File: config.mk
export PLATFORM = asap7
export DESIGN_NAME = mandel_scan_ctrl
export DESIGN_NICKNAME = d
export VERILOG_FILES = /design/src/rtl/mandel_pkg.sv /design/src/rtl/mandel_raster_ctr.sv /design/src/rtl/mandel_scan_ctrl.sv
export SDC_FILE = /design/constraint.sdc
export NUM_CORES = 1
export LEC_CHECK = 0
export ABC_AREA = 1
export BUFFER_PORTS_ARGS = -buffer_cell BUFx2_ASAP7_75t_R
export CORE_ASPECT_RATIO = 1.1
export CORE_MARGIN = 1
export CORE_UTILIZATION = 40
export CORNER = TC
export DETAILED_ROUTE_END_ITERATION = 16
export PLACE_DENSITY = 0.59
export SYNTH_ARGS = -nofsm -noshare
export SYNTH_HDL_FRONTEND = slang
export SYNTH_SLANG_ARGS = --single-unit
File: constraint.sdc
# times in ps, capacitances in fF
create_clock -name clk -period 330 [get_ports clk]
set_clock_uncertainty 10 [all_clocks]
set_input_delay 49.5 -clock clk [delete_from_list [all_inputs] [get_ports clk]]
set_output_delay 49.5 -clock clk [all_outputs]
set_load 5 [all_outputs]
File: src/rtl/mandel_pkg.sv
`default_nettype none
// ============================================================================
// Module   : mandel_pkg
// Brief    : Shared scan-controller state encoding and default frame geometry
//            for the Mandelbrot renderer (controller, datapath, VGA writer).
// Revision : 1.0 - initial release
// ============================================================================
package mandel_pkg;

    localparam int unsigned c_WIDTH_DEF  = 160;
    localparam int unsigned c_HEIGHT_DEF = 120;
    localparam int unsigned c_ITERW_DEF  = 8;

    typedef enum logic [2:0] {
        ST_IDLE = 3'd0,
        ST_ROW  = 3'd1,
        ST_PIX  = 3'd2,
        ST_ITER = 3'd3,
        ST_PLOT = 3'd4,
        ST_NEXT = 3'd5,
        ST_DONE = 3'd6
    } scan_state_t;

endpackage
`default_nettype wire

File: src/rtl/mandel_raster_ctr.sv
`default_nettype none
// ============================================================================
// Module   : mandel_raster_ctr
// Brief    : px/py raster counters with clear / x_inc / y_inc strobes and
//            end-of-row / end-of-frame flags.
// Revision : 1.0 - initial release
// ============================================================================
module mandel_raster_ctr #(
    parameter int WIDTH  = 160,
    parameter int HEIGHT = 120,
    parameter int XW     = $clog2(WIDTH),
    parameter int YW     = $clog2(HEIGHT)
) (
    input  logic          clk,
    input  logic          rst,
    input  logic          clear,
    input  logic          x_inc,
    input  logic          y_inc,
    output logic [XW-1:0] px,
    output logic [YW-1:0] py,
    output logic          x_last,
    output logic          y_last
);

    localparam logic [XW-1:0] c_X_LAST = XW'(WIDTH - 1);
    localparam logic [YW-1:0] c_Y_LAST = YW'(HEIGHT - 1);

    logic [XW-1:0] r_px;
    logic [YW-1:0] r_py;

    // A new row always restarts at column 0
    always_ff @(posedge clk or negedge rst) begin
        if (!rst) begin
            r_px <= '0;
            r_py <= '0;
        end else if (clear) begin
            r_px <= '0;
            r_py <= '0;
        end else if (y_inc) begin
            r_px <= '0;
            r_py <= r_py + YW'(1);
        end else if (x_inc) begin
            r_px <= r_px + XW'(1);
        end
    end

    assign px     = r_px;
    assign py     = r_py;
    assign x_last = (r_px == c_X_LAST);
    assign y_last = (r_py == c_Y_LAST);

endmodule
`default_nettype wire

File: src/rtl/mandel_scan_ctrl.sv
`default_nettype none
// ============================================================================
// Module   : mandel_scan_ctrl
// Brief    : Raster / escape-time controller sequencing the z/c datapath and
//            presenting finished pixels over a valid/ready handshake.
//            Optional MANDEL_SCAN_ABORT_EN adds an abort input.
// Revision : 1.0 - initial release
// ============================================================================
module mandel_scan_ctrl
    import mandel_pkg::*;
#(
    parameter int WIDTH  = c_WIDTH_DEF,
    parameter int HEIGHT = c_HEIGHT_DEF,
    parameter int XW     = $clog2(WIDTH),
    parameter int YW     = $clog2(HEIGHT),
    parameter int ITERW  = c_ITERW_DEF
) (
    input  logic             clk,
    input  logic             rst,
    input  logic             start,
    input  logic [ITERW-1:0] max_iter,
    output logic             dp_row,
    output logic             dp_init,
    output logic             dp_step,
    input  logic             dp_escaped,
    output logic [XW-1:0]    px,
    output logic [YW-1:0]    py,
    output logic [ITERW-1:0] pcolour,
    output logic             in_set,
    output logic             plot_valid,
    input  logic             plot_ready,
    output logic             busy,
    output logic             done
`ifdef MANDEL_SCAN_ABORT_EN
    ,
    input  logic             abort
`endif
);

    scan_state_t      r_state;
    scan_state_t      w_state_nxt;
    logic [ITERW-1:0] r_n;
    logic [ITERW-1:0] r_miter;
    logic [ITERW-1:0] r_pcolour;
    logic             r_in_set;

    logic w_clear;
    logic w_x_inc;
    logic w_y_inc;
    logic w_x_last;
    logic w_y_last;
    logic w_cap;
    logic w_term;
    logic w_busy;
    logic w_abort;

    mandel_raster_ctr #(
        .WIDTH  (WIDTH),
        .HEIGHT (HEIGHT),
        .XW     (XW),
        .YW     (YW)
    ) u_raster (
        .clk    (clk),
        .rst    (rst),
        .clear  (w_clear),
        .x_inc  (w_x_inc),
        .y_inc  (w_y_inc),
        .px     (px),
        .py     (py),
        .x_last (w_x_last),
        .y_last (w_y_last)
    );

    assign w_busy = (r_state != ST_IDLE) && (r_state != ST_DONE);
    assign w_cap  = (r_n == r_miter);
    assign w_term = dp_escaped || w_cap;

`ifdef MANDEL_SCAN_ABORT_EN
    assign w_abort = abort && w_busy;
`else
    assign w_abort = 1'b0;
`endif

    always_comb begin
        w_state_nxt = r_state;
        w_clear     = 1'b0;
        w_x_inc     = 1'b0;
        w_y_inc     = 1'b0;
        dp_row      = 1'b0;
        dp_init     = 1'b0;
        dp_step     = 1'b0;
        plot_valid  = 1'b0;
        done        = 1'b0;
        case (r_state)
            ST_IDLE: begin
                if (start) begin
                    w_clear     = 1'b1;
                    w_state_nxt = ST_ROW;
                end
            end
            ST_ROW: begin
                dp_row      = 1'b1;
                w_state_nxt = ST_PIX;
            end
            ST_PIX: begin
                dp_init     = 1'b1;
                w_state_nxt = ST_ITER;
            end
            ST_ITER: begin
                if (w_term) begin
                    w_state_nxt = ST_PLOT;
                end else begin
                    dp_step = 1'b1;
                end
            end
            ST_PLOT: begin
                plot_valid = 1'b1;
                if (plot_ready) begin
                    if (w_x_last) begin
                        w_state_nxt = ST_NEXT;
                    end else begin
                        w_x_inc     = 1'b1;
                        w_state_nxt = ST_PIX;
                    end
                end
            end
            ST_NEXT: begin
                if (w_y_last) begin
                    w_state_nxt = ST_DONE;
                end else begin
                    w_y_inc     = 1'b1;
                    w_state_nxt = ST_ROW;
                end
            end
            ST_DONE: begin
                done = 1'b1;
                if (start) begin
                    w_clear     = 1'b1;
                    w_state_nxt = ST_ROW;
                end
            end
            default: begin
                w_state_nxt = ST_IDLE;
            end
        endcase
        // Abort wins over everything, including a same-cycle handshake
        if (w_abort) begin
            w_state_nxt = ST_IDLE;
            w_x_inc     = 1'b0;
            w_y_inc     = 1'b0;
            w_clear     = 1'b0;
        end
    end

    always_ff @(posedge clk or negedge rst) begin
        if (!rst) begin
            r_state   <= ST_IDLE;
            r_n       <= '0;
            r_miter   <= '0;
            r_pcolour <= '0;
            r_in_set  <= 1'b0;
        end else begin
            r_state <= w_state_nxt;
            if (w_clear) begin
                r_miter <= max_iter;
            end
            if (r_state == ST_PIX) begin
                r_n <= '0;
            end else if (dp_step) begin
                r_n <= r_n + ITERW'(1);
            end
            if ((r_state == ST_ITER) && w_term) begin
                r_pcolour <= r_n;
                r_in_set  <= !dp_escaped;
            end
        end
    end

    assign busy    = w_busy;
    assign pcolour = plot_valid ? r_pcolour : '0;
    assign in_set  = plot_valid && r_in_set;

endmodule
`default_nettype wire
==> results_dict.tcl, run 1 <==
set metrics [dict create \
    outcome "finished clean" \
    worst_slack_ps 10.6 \
    final_cell_mix "44 x BUFx2, 43 x DFFASRHQNx1, 43 x TIEHIx1" \
    num_rows 38 \
    arrival_ps 260 \
    postRouteAntennaNets 0 \
    die_h_um 12.6 \
    totalWireLength_um 703 \
    yosysSeqAreaShare_pct 40.0 \
    vdd_ir_drop_max_mv 5.71 \
    setup_violations 0 \
    synth.distinct_cells 27 \
    worstPathCellList "BUFx3 -> NAND2x2 -> NOR2x2 -> INVx2 -> BUFx6f -> NOR2x1 -> BUFx3" \
    hold_violations 0 \
    wire_per_inst_um 1.48 \
    cap_violations 0 \
    path_class "flip-flop to output pin" \
    cts_tree "done" \
    core-area_um2 98.1 \
    worst_setup_path_end_kind "output pin" \
    nNetsFinal 412 \
    syn2layout_area_growth_pct 24.8 \
    cpPeakStageDelay_ps 69 \
    fp.dieW_um 11.6 \
    synth_top_area_share_pct 40.0 \
    placed_cells 441 \
    crit_top_cell "BUFx3" \
    nFillCells 575 \
    cts_buffers 5 \
    grt_overflow 0 \
    netlist_area_um2 40.7 \
    grt_setup_unrepaired "yes" \
    yosys-top-cells-area "DFFASRHQNx1 40%, NOR2x1 7.5%, OAI21x1 7.4%, XOR2x2 6.7%, NAND2x1 6.4%" \
    multi_input_area_um2 21.4 \
    max_freq_mhz 3130 \
    top_layer "M5" \
    period_minus_slack_ps 319 \
    start_util_pct 41.5 \
    htreeDepth 2 \
    critPathSlowestCell "DFFASRHQNx1" \
    drcViolationCount 0 \
    grt_pass1_wl_um 1170 \
    first_global_vias 2559 \
    hpwl_um 533 \
    layout_worst_path_cycle_share_pct 96.8 \
    num_vias 2708 \
    clock-sinks 43 \
    avgSynthCellArea_um2 0.144 \
    grt_max_degree 44 \
    slew_violations 0 \
    dieArea_um2 146 \
    power_density_mw_per_mm2 13800 \
    ios 43 \
    worst_pin_slew_ps 200 \
    clk_latency_ps 57 \
    layout-drive-gt1-share_pct 35.3 \
    clkTransAtPathRegs_ps 40 \
    synth_warnings 1 \
    cts_max_path_buffers 2 \
    drt_iter0_markers 54 \
    port_buffers 42 \
    post-place-ws_ps 38.5 \
    synth-seq-cells 43 \
    grt_usage_pct 6.15 \
    diodes 0 \
    power_w 0.000702 \
    regArea_um2 16.3 \
    clock-root-buffer "BUFx2" \
    worstPathMaxFanout 10 \
    cp-start-kind "flip-flop" \
    wl_m4_um 50 \
    wl_m2_um 296 \
    final_common_cell "BUFx2" \
    synthCells 283 \
    place.gp.congestion 0.528 \
    p_leak_nw 39.0 \
    routed_via_density 5.69 \
    slew_headroom_pct 37.7 \
    wl_m3_um 331 \
    drtPass1Iterations 3 \
    hold_path_class "input pin to flip-flop" \
    yosysTopAreaCell "DFFASRHQNx1" \
    critPathRequiredTime_ps 271 \
    tns_ps 0 \
    stdcell_count 476 \
]
-- cell usage after synthesis (all sizes together) --
cell type  instances
OA21               1
AO21              21
NAND2             35
OR3                1
AND4               1
XOR2              17
NOR2              38
NAND3              4
OR2                2
AND2               5
AND3              14
DFFASRHQN         43
NOR3               3
AOI21             10
OAI21             26
BUF               14
XNOR2             11
TIEHI              1
OAI22              5
INV               31
-- where the power goes --
part           switching [W]  internal (W)  total [W]
clock              0.0000511     0.0000395  0.0000905
combinational       0.000224      0.000193   0.000417
sequential         0.0000319      0.000163   0.000195
total               0.000306      0.000396   0.000702
-- worst max-delay path: cells and delay by family, from the launching register on --
kind / cells / cell delay [ps]
buffers and inverters: 4 / 86
DFF: 1 / 69
and+or+nand+nor: 3 / 43
-- repair_timing --
item	4_1_cts	5_1_grt
endpoints found under the setup margin	11	11
hold buffers	8	0
gates resized for setup	5	11
pin swaps	2	2
endpoints found under the hold margin	8	0
setup buffers	11	8
-- flip-flops by register name, summed over array words and instances, names as in the netlist --
name	cells
r_in_set	1
r_miter	8
r_n	8
r_pcolour	8
r_state	3
u_raster.px	8
u_raster.py	7
-- cell type report --
type	count	area share, %
tie	43	3.70
tap	76	4.36
clock inverter	1	0.143
clock buffer	7	1.46
sequential	43	32.1
timing repair buffer	81	13.2
multi-input combinational	194	42.1
inverter	31	2.98
-- path summary, 6_finish.rpt --
kind | start | endpoint | slack, ps | cells past startpoint
setup / recovery | r_state[1] | pcolour[3] | 11 | 7
hold / removal | dp_escaped | r_in_set | 6 | 3
setup reg to reg | u_raster.px[0] | u_raster.px[6] | 37 | 7
hold reg to reg | r_in_set | r_in_set | 48 | 1
max in group asynchronous | rst | r_n[6] | 250 | 1
min in group asynchronous | rst | u_raster.py[2] | 12 | 1
-- metal layers --
metal	up-vias	GRT usage (%)
M1	1083	-
M2	1498	14.6
M3	101	11.3
M4	26	2.21
M5	0	2.30
M6	0	0
M7	-	0
-- cells by family (layout without fill, tap and decap cells) --
group	Yosys count	after routing	share of synthesized area, %
buffers and inverters	45	120	7.41
flip-flops	43	43	40.0
XOR/XNOR	28	28	11.0
AO/OA/AOI/OAI	63	63	16.9
other	1	43	0.107
AND/OR/NAND/NOR	103	103	24.6
-- metrics by stage --
stage               utilization [%]  area, um^2  hold slack (ps)
detailed placement             48.3        47.4             50.7
global placement               48.3        47.4             49.9
CTS                            50.9        49.9             3.02
finish                         51.8        50.8             5.56
global route                   51.8        50.8             1.72
floorplan                         -        42.6             18.3
No activity file was read; power rests on OpenSTA's default activity.
==> run 2, diff against run 1 <==
SYNTH_HIERARCHICAL = 1   (was unset)
SYNTH_MINIMUM_KEEP_SIZE = 0   (was unset)
==> run 2 against run 1 <==
Sequential power is 5% lower. Maximum frequency is 0.38% lower. Count of clock-buffer cells in the layout is 2 lower. Synthesized cell count is 3.2% higher. Register-to-register slack worse by 27 ps. Critical path type unchanged. Critical endpoint is now dp_step. Highest routed layer unchanged.
==> results_dict.tcl, run 2 <==
set metrics [dict create \
    num_rows 39 \
    cp-start-kind "flip-flop" \
    synthTopCellsByCount "43 x DFFASRHQNx1, 38 x INVx1, 36 x NAND2x1" \
    arrival_ps 261 \
    yosysSeqAreaShare_pct 39.2 \
    use_m2_pct 15.1 \
    placed_cells 462 \
    wl_m2_um 330 \
    wire_per_inst_um 1.56 \
    port_buffers 42 \
    outcome "finished clean" \
    m4_usage_pct 2.31 \
    synth-seq-cells 43 \
    globalRoutem3Util_pct 12.4 \
    p_leak_nw 41.6 \
    nNetsFinal 433 \
    r2r-end "u_raster/px[3]" \
    start_util_pct 40.8 \
    grt_overflow 0 \
    setup_violations 0 \
    regArea_um2 16.3 \
    ios 43 \
    nFillCells 560 \
    synthMostInstantiatedCell "DFFASRHQNx1" \
    grt_setup_unrepaired "yes" \
    netlist_area_um2 41.6 \
    p_int_w 0.000379 \
    whs_path_depth 3 \
    yosysTopAreaCell "DFFASRHQNx1" \
    hold_slack_ps 5.94 \
    drcViolationCount 0 \
    power_density_mw_per_mm2 13600 \
    first_global_vias 2647 \
    reg2reg_depth 8 \
    layout-drive-gt1-share_pct 39.0 \
    hold_path_class "input pin to flip-flop" \
    yosys-top-cells-area "DFFASRHQNx1 39%, NAND2x1 7.6%, OAI21x1 6.7%, NOR2x1 5.7%, INVx1 4.0%" \
    place.gp.congestion 0.557 \
    max_freq_mhz 3120 \
    path_class "flip-flop to output pin" \
    placed_area_um2 48.5 \
    grt_usage_pct 6.43 \
    r2r_start "u_raster/px[2]" \
    grt_pass1_wl_um 1250 \
    vdd_ir_drop_max_mv 3.61 \
    cap_violations 0 \
    synth_top_area_share_pct 39.2 \
    drtPass1Iterations 2 \
    synthCells 292 \
    stdcell_count 499 \
    clkTransAtPathRegs_ps 48 \
    stdcell_area_um2 52.0 \
    combPwrFrac_pct 62.3 \
    worstPathMaxFanout 2 \
    worstHoldStart "start" \
    worst_pin_slew_ps 196 \
    synth_ff_type "DFFASRHQNx1" \
    cts_max_path_buffers 2 \
    critPathRequiredTime_ps 271 \
    slew_headroom_pct 38.9 \
    totalWireLength_um 778 \
    swShare_pct 46.2 \
    syn2layout_area_growth_pct 25.1 \
    synth-async-reset-ratio_pct 100 \
    die_h_um 12.7 \
    grt_max_degree 44 \
    fp.dieW_um 11.7 \
    layout_worst_path_cycle_share_pct 97.2 \
    multi_input_area_um2 21.2 \
    clock-sinks 43 \
    cts_tree "done" \
    r2r_setup_slack_ps 10 \
    num_vias 2835 \
    core-area_um2 102 \
    worst_setup_path_end_kind "output pin" \
    dieArea_um2 149 \
    final_common_cell "BUFx2" \
    postRouteAntennaNets 0 \
    routed_via_density 5.68 \
    diodes 0 \
    wl_m4_um 48 \
    power_frac_clock_pct 11.4 \
    hold_violations 0 \
    htreeDepth 2 \
    drt_iter0_markers 58 \
    synth_warnings 33 \
    wl_m3_um 383 \
    avgSynthCellArea_um2 0.142 \
    clk_latency_ps 60 \
    hpwl_um 573 \
    power_frac_seq_pct 26.3 \
    period_minus_slack_ps 321 \
    min_to "r_state[0]" \
    synth.distinct_cells 34 \
    p_switching_w 0.000326 \
    final_cell_mix "50 x BUFx2, 46 x BUFx3, 43 x DFFASRHQNx1, 43 x TIEHIx1, 36 x NAND2x1" \
    slew_violations 0 \
    cts_buffers 5 \
    top_usage_layer "M2" \
    clock-root-buffer "BUFx2" \
]
run 2: layout make-up:
class | count | share of cell area [%]
inverter | 41 | 3.70
multi-input combinational | 192 | 40.9
sequential | 43 | 31.4
timing repair buffer | 94 | 14.8
tie | 43 | 3.62
clock inverter | 3 | 0.561
tap | 78 | 4.37
clock buffer | 5 | 0.701
run 2: metal layers:
metal	vias up	part of all wire, %
M5	0	2.1
M6	0	0
M4	24	6.2
M2	1594	42
M3	101	49
M1	1116	-
M7	-	0
run 2: critical path, cell delays in order, from the launching register on:
cell	delay, ps
DFFASRHQNx1	75
XOR2x2	41
NOR2x1	12
NAND2x1	15
OAI21x1	18
NOR2x2	16
BUFx6f	21
run 2: what timing repair did:
action                     4_1_cts  5_1_grt
resized for setup                2       14
gates cloned                     0        1
hold endpoints to repair         9        0
hold buffers                     9        0
setup buffers                   12        7
pin swaps                        1        3
setup endpoints to repair       10       12
run 2: cell families after synthesis:
kind of cell / synth area share [%]
simple gates: 29.1
buf+inv: 9.79
compound gates: 13.1
flops: 39.2
xor+xnor: 8.59
other cells: 0.210
run 2: metrics by stage:
step	setup TNS (ps)	total power [W]	worst slack, ps	util (%)
global route	-5.71	0.000735	-5.71	51.1
finish	0	0.000705	9.36	51.1
CTS	0	0.000688	0.570	50.1
floorplan	-13.8	0.000541	-7.50	-
global placement	0	0.000576	17.5	47.7
detailed placement	0	0.000578	9.11	47.7
run 2: worst max path at each step:
| stage | startpoint | end | slack, ps | depth (start not counted) |
|---|---|---|---|---|
| floorplan | r_state[2] | u_raster/px[3] | -8 | 11 |
| global placement | u_raster/px[0] | u_raster/px[6] | 17 | 9 |
| detailed placement | u_raster/py[0] | u_raster/py[1] | 9 | 8 |
| CTS | r_miter[3] | dp_step | 0.6 | 6 |
| global route | r_miter[3] | dp_step | -6 | 6 |
| finish | r_miter[3] | dp_step | 9 | 6 |
run 2: power groups by stage:
stage / registers [W] / clock network (W) / logic [W]
global placement: 0.000198 / 0 / 0.000378
floorplan: 0.000196 / 0 / 0.000345
CTS: 0.000186 / 0.0000815 / 0.000420
detailed placement: 0.000198 / 0 / 0.000380
global route: 0.000188 / 0.0000870 / 0.000461
finish: 0.000185 / 0.0000806 / 0.000439
==> run 3, diff against run 2 <==
RECOVER_POWER = 100   (was unset)
==> run 3 against run 2 <==
Final area down 0.48%. Power down 0.83%. Clock power about the same. Register-to-register slack worse by 3 ps. Count of clock-buffer cells in the layout unchanged. Final cell count unchanged. Core utilization down 0.24 points. Sequential power about the same. Flip-flop and latch count unchanged. Worst hold slack better by 0.068 ps. Die area unchanged. Non-clock buffer count unchanged. Largest power group unchanged. Highest routed layer unchanged.
==> results_dict.tcl, run 3 (same netlist as run 2, synthesis figures left out) <==
set metrics [dict create \
    worstPathMaxFanout 3 \
    wire_per_inst_um 1.56 \
    cts_max_path_buffers 2 \
    num_vias 2843 \
    clock-root-buffer "BUFx2" \
    drcViolationCount 0 \
    hold_path_class "input pin to flip-flop" \
    grt_usage_pct 6.43 \
    hold_violations 0 \
    grt_max_degree 44 \
    worstPathCellList "INVx2 -> BUFx2 -> AND3x1 -> NOR2x2 -> BUFx2" \
    setup_violations 0 \
    critPathRequiredTime_ps 271 \
    vdd_ir_drop_max_mv 3.61 \
    critPathSlowestCell "DFFASRHQNx1" \
    grt_overflow 0 \
    stdcell_area_um2 51.7 \
    drt_iter0_markers 54 \
    power_density_mw_per_mm2 13500 \
    dieArea_um2 149 \
    postRouteAntennaNets 0 \
    r2r_start "u_raster/py[0]" \
    cap_violations 0 \
    slew_headroom_pct 38.9 \
    grt_pass1_wl_um 1250 \
    slew_violations 0 \
    layout_worst_path_cycle_share_pct 98.8 \
    period_minus_slack_ps 326 \
    num_rows 39 \
    core-area_um2 102 \
    max_freq_mhz 3070 \
    cpPeakStageDelay_ps 81 \
    clk_latency_ps 60 \
    start_util_pct 40.8 \
    power_w 0.000699 \
    p_leak_nw 40.9 \
    tns_ps 0 \
    drtPass1Iterations 2 \
    clock-sinks 43 \
    final_common_cell "BUFx2" \
    die_h_um 12.7 \
    cts_buffers 5 \
    nNetsFinal 433 \
    htreeDepth 2 \
    first_global_vias 2647 \
    ios 43 \
    worstHoldStart "start" \
    crit_top_cell "BUFx2" \
    port_buffers 42 \
    layout-drive-gt1-share_pct 38.0 \
    cp-startpoint "r_state[2]" \
    arrival_ps 267 \
    outcome "finished clean" \
    hpwl_um 573 \
    fp.dieW_um 11.7 \
    syn2layout_area_growth_pct 24.5 \
    clkTransAtPathRegs_ps 47 \
    worst_pin_slew_ps 196 \
    placed_area_um2 48.5 \
    grt_setup_unrepaired "yes" \
    cp-start-kind "flip-flop" \
    cts_tree "done" \
    path_class "flip-flop to output pin" \
    final_cell_mix "60 x BUFx2, 43 x DFFASRHQNx1, 43 x TIEHIx1" \
    totalWireLength_um 780 \
    routed_via_density 5.70 \
    diodes 0 \
    place.gp.congestion 0.557 \
    worst_setup_path_end_kind "output pin" \
]
-- run 3: cell types whose count changed in the layout (fill, tap and decap cells not counted), moves of 2 or more --
cell,before,now
BUFx2,50,60
INVx1,33,35
BUFx3,46,36
INVx2,7,5
-- run 3: path summary, 6_finish.rpt --
path                       slack [ps]              to  cells after the start
setup / recovery                    4            busy                      5
hold / removal                      6      r_state[0]                      3
setup reg to reg                    7  u_raster/py[1]                      8
hold reg to reg                    45        r_in_set                      1
max in group asynchronous         258      r_miter[6]                      1
min in group asynchronous          12  u_raster/px[7]                      1
-- run 3: metrics by stage --
stage / setup WS (ps) / instances / hold WS (ps) / utilization [%]
CTS: 0.570 / 491 / 5.29 / 50.1
finish: 3.86 / 499 / 6.01 / 50.8
global placement: 17.5 / 462 / 48.0 / 47.7
global route: -5.71 / 499 / 0.756 / 50.8
detailed placement: 9.11 / 462 / 48.5 / 47.7
floorplan: -7.50 / 333 / 18.3 / -
-- run 3: cell type report --
class	instances	area, um^2
Sequential cell	43	16.3
Multi-Input combinational cell	192	21.2
Clock buffer	5	0.365
Fill cell	568	50.0
Inverter	41	1.90
Tap cell	78	2.27
Timing Repair Buffer	94	7.57
Tie cell	43	1.88
Clock inverter	3	0.292
-- run 3: metal layers --
| metal | wire, um | track usage (%) | up-vias |
|---|---|---|---|
| M1 | - | - | 1116 |
| M2 | 329 | 15.1 | 1598 |
| M3 | 386 | 12.4 | 105 |
| M4 | 47 | 2.31 | 24 |
| M5 | 16 | 1.65 | 0 |
| M6 | 0 | 0 | 0 |
| M7 | 0 | 0 | - |
-- run 3: power breakdown --
group	switching [W]	internal [W]	total (W)	leakage, nW
Sequential	0.0000281	0.000157	0.000185	6.46
Clock	0.0000597	0.0000208	0.0000805	0.699
Combinational	0.000236	0.000197	0.000433	33.7
Total	0.000324	0.000375	0.000699	40.9
-- run 3: worst max-delay path, delay by kind of cell, from the launching register on --
kind,cells,cell delay (ps)
buffers and inverters,3,69
DFF,1,81
and+or+nand+nor,2,54
-- run 3: repair_timing --
| item | in CTS | in global routing |
|---|---|---|
| resized for setup | 2 | 14 |
| endpoints found under the hold margin | 9 | 0 |
| setup endpoints to repair | 10 | 12 |
| gates cloned | 0 | 1 |
| pin swaps | 1 | 3 |
| hold buffers | 9 | 0 |
| setup buffers | 12 | 7 |
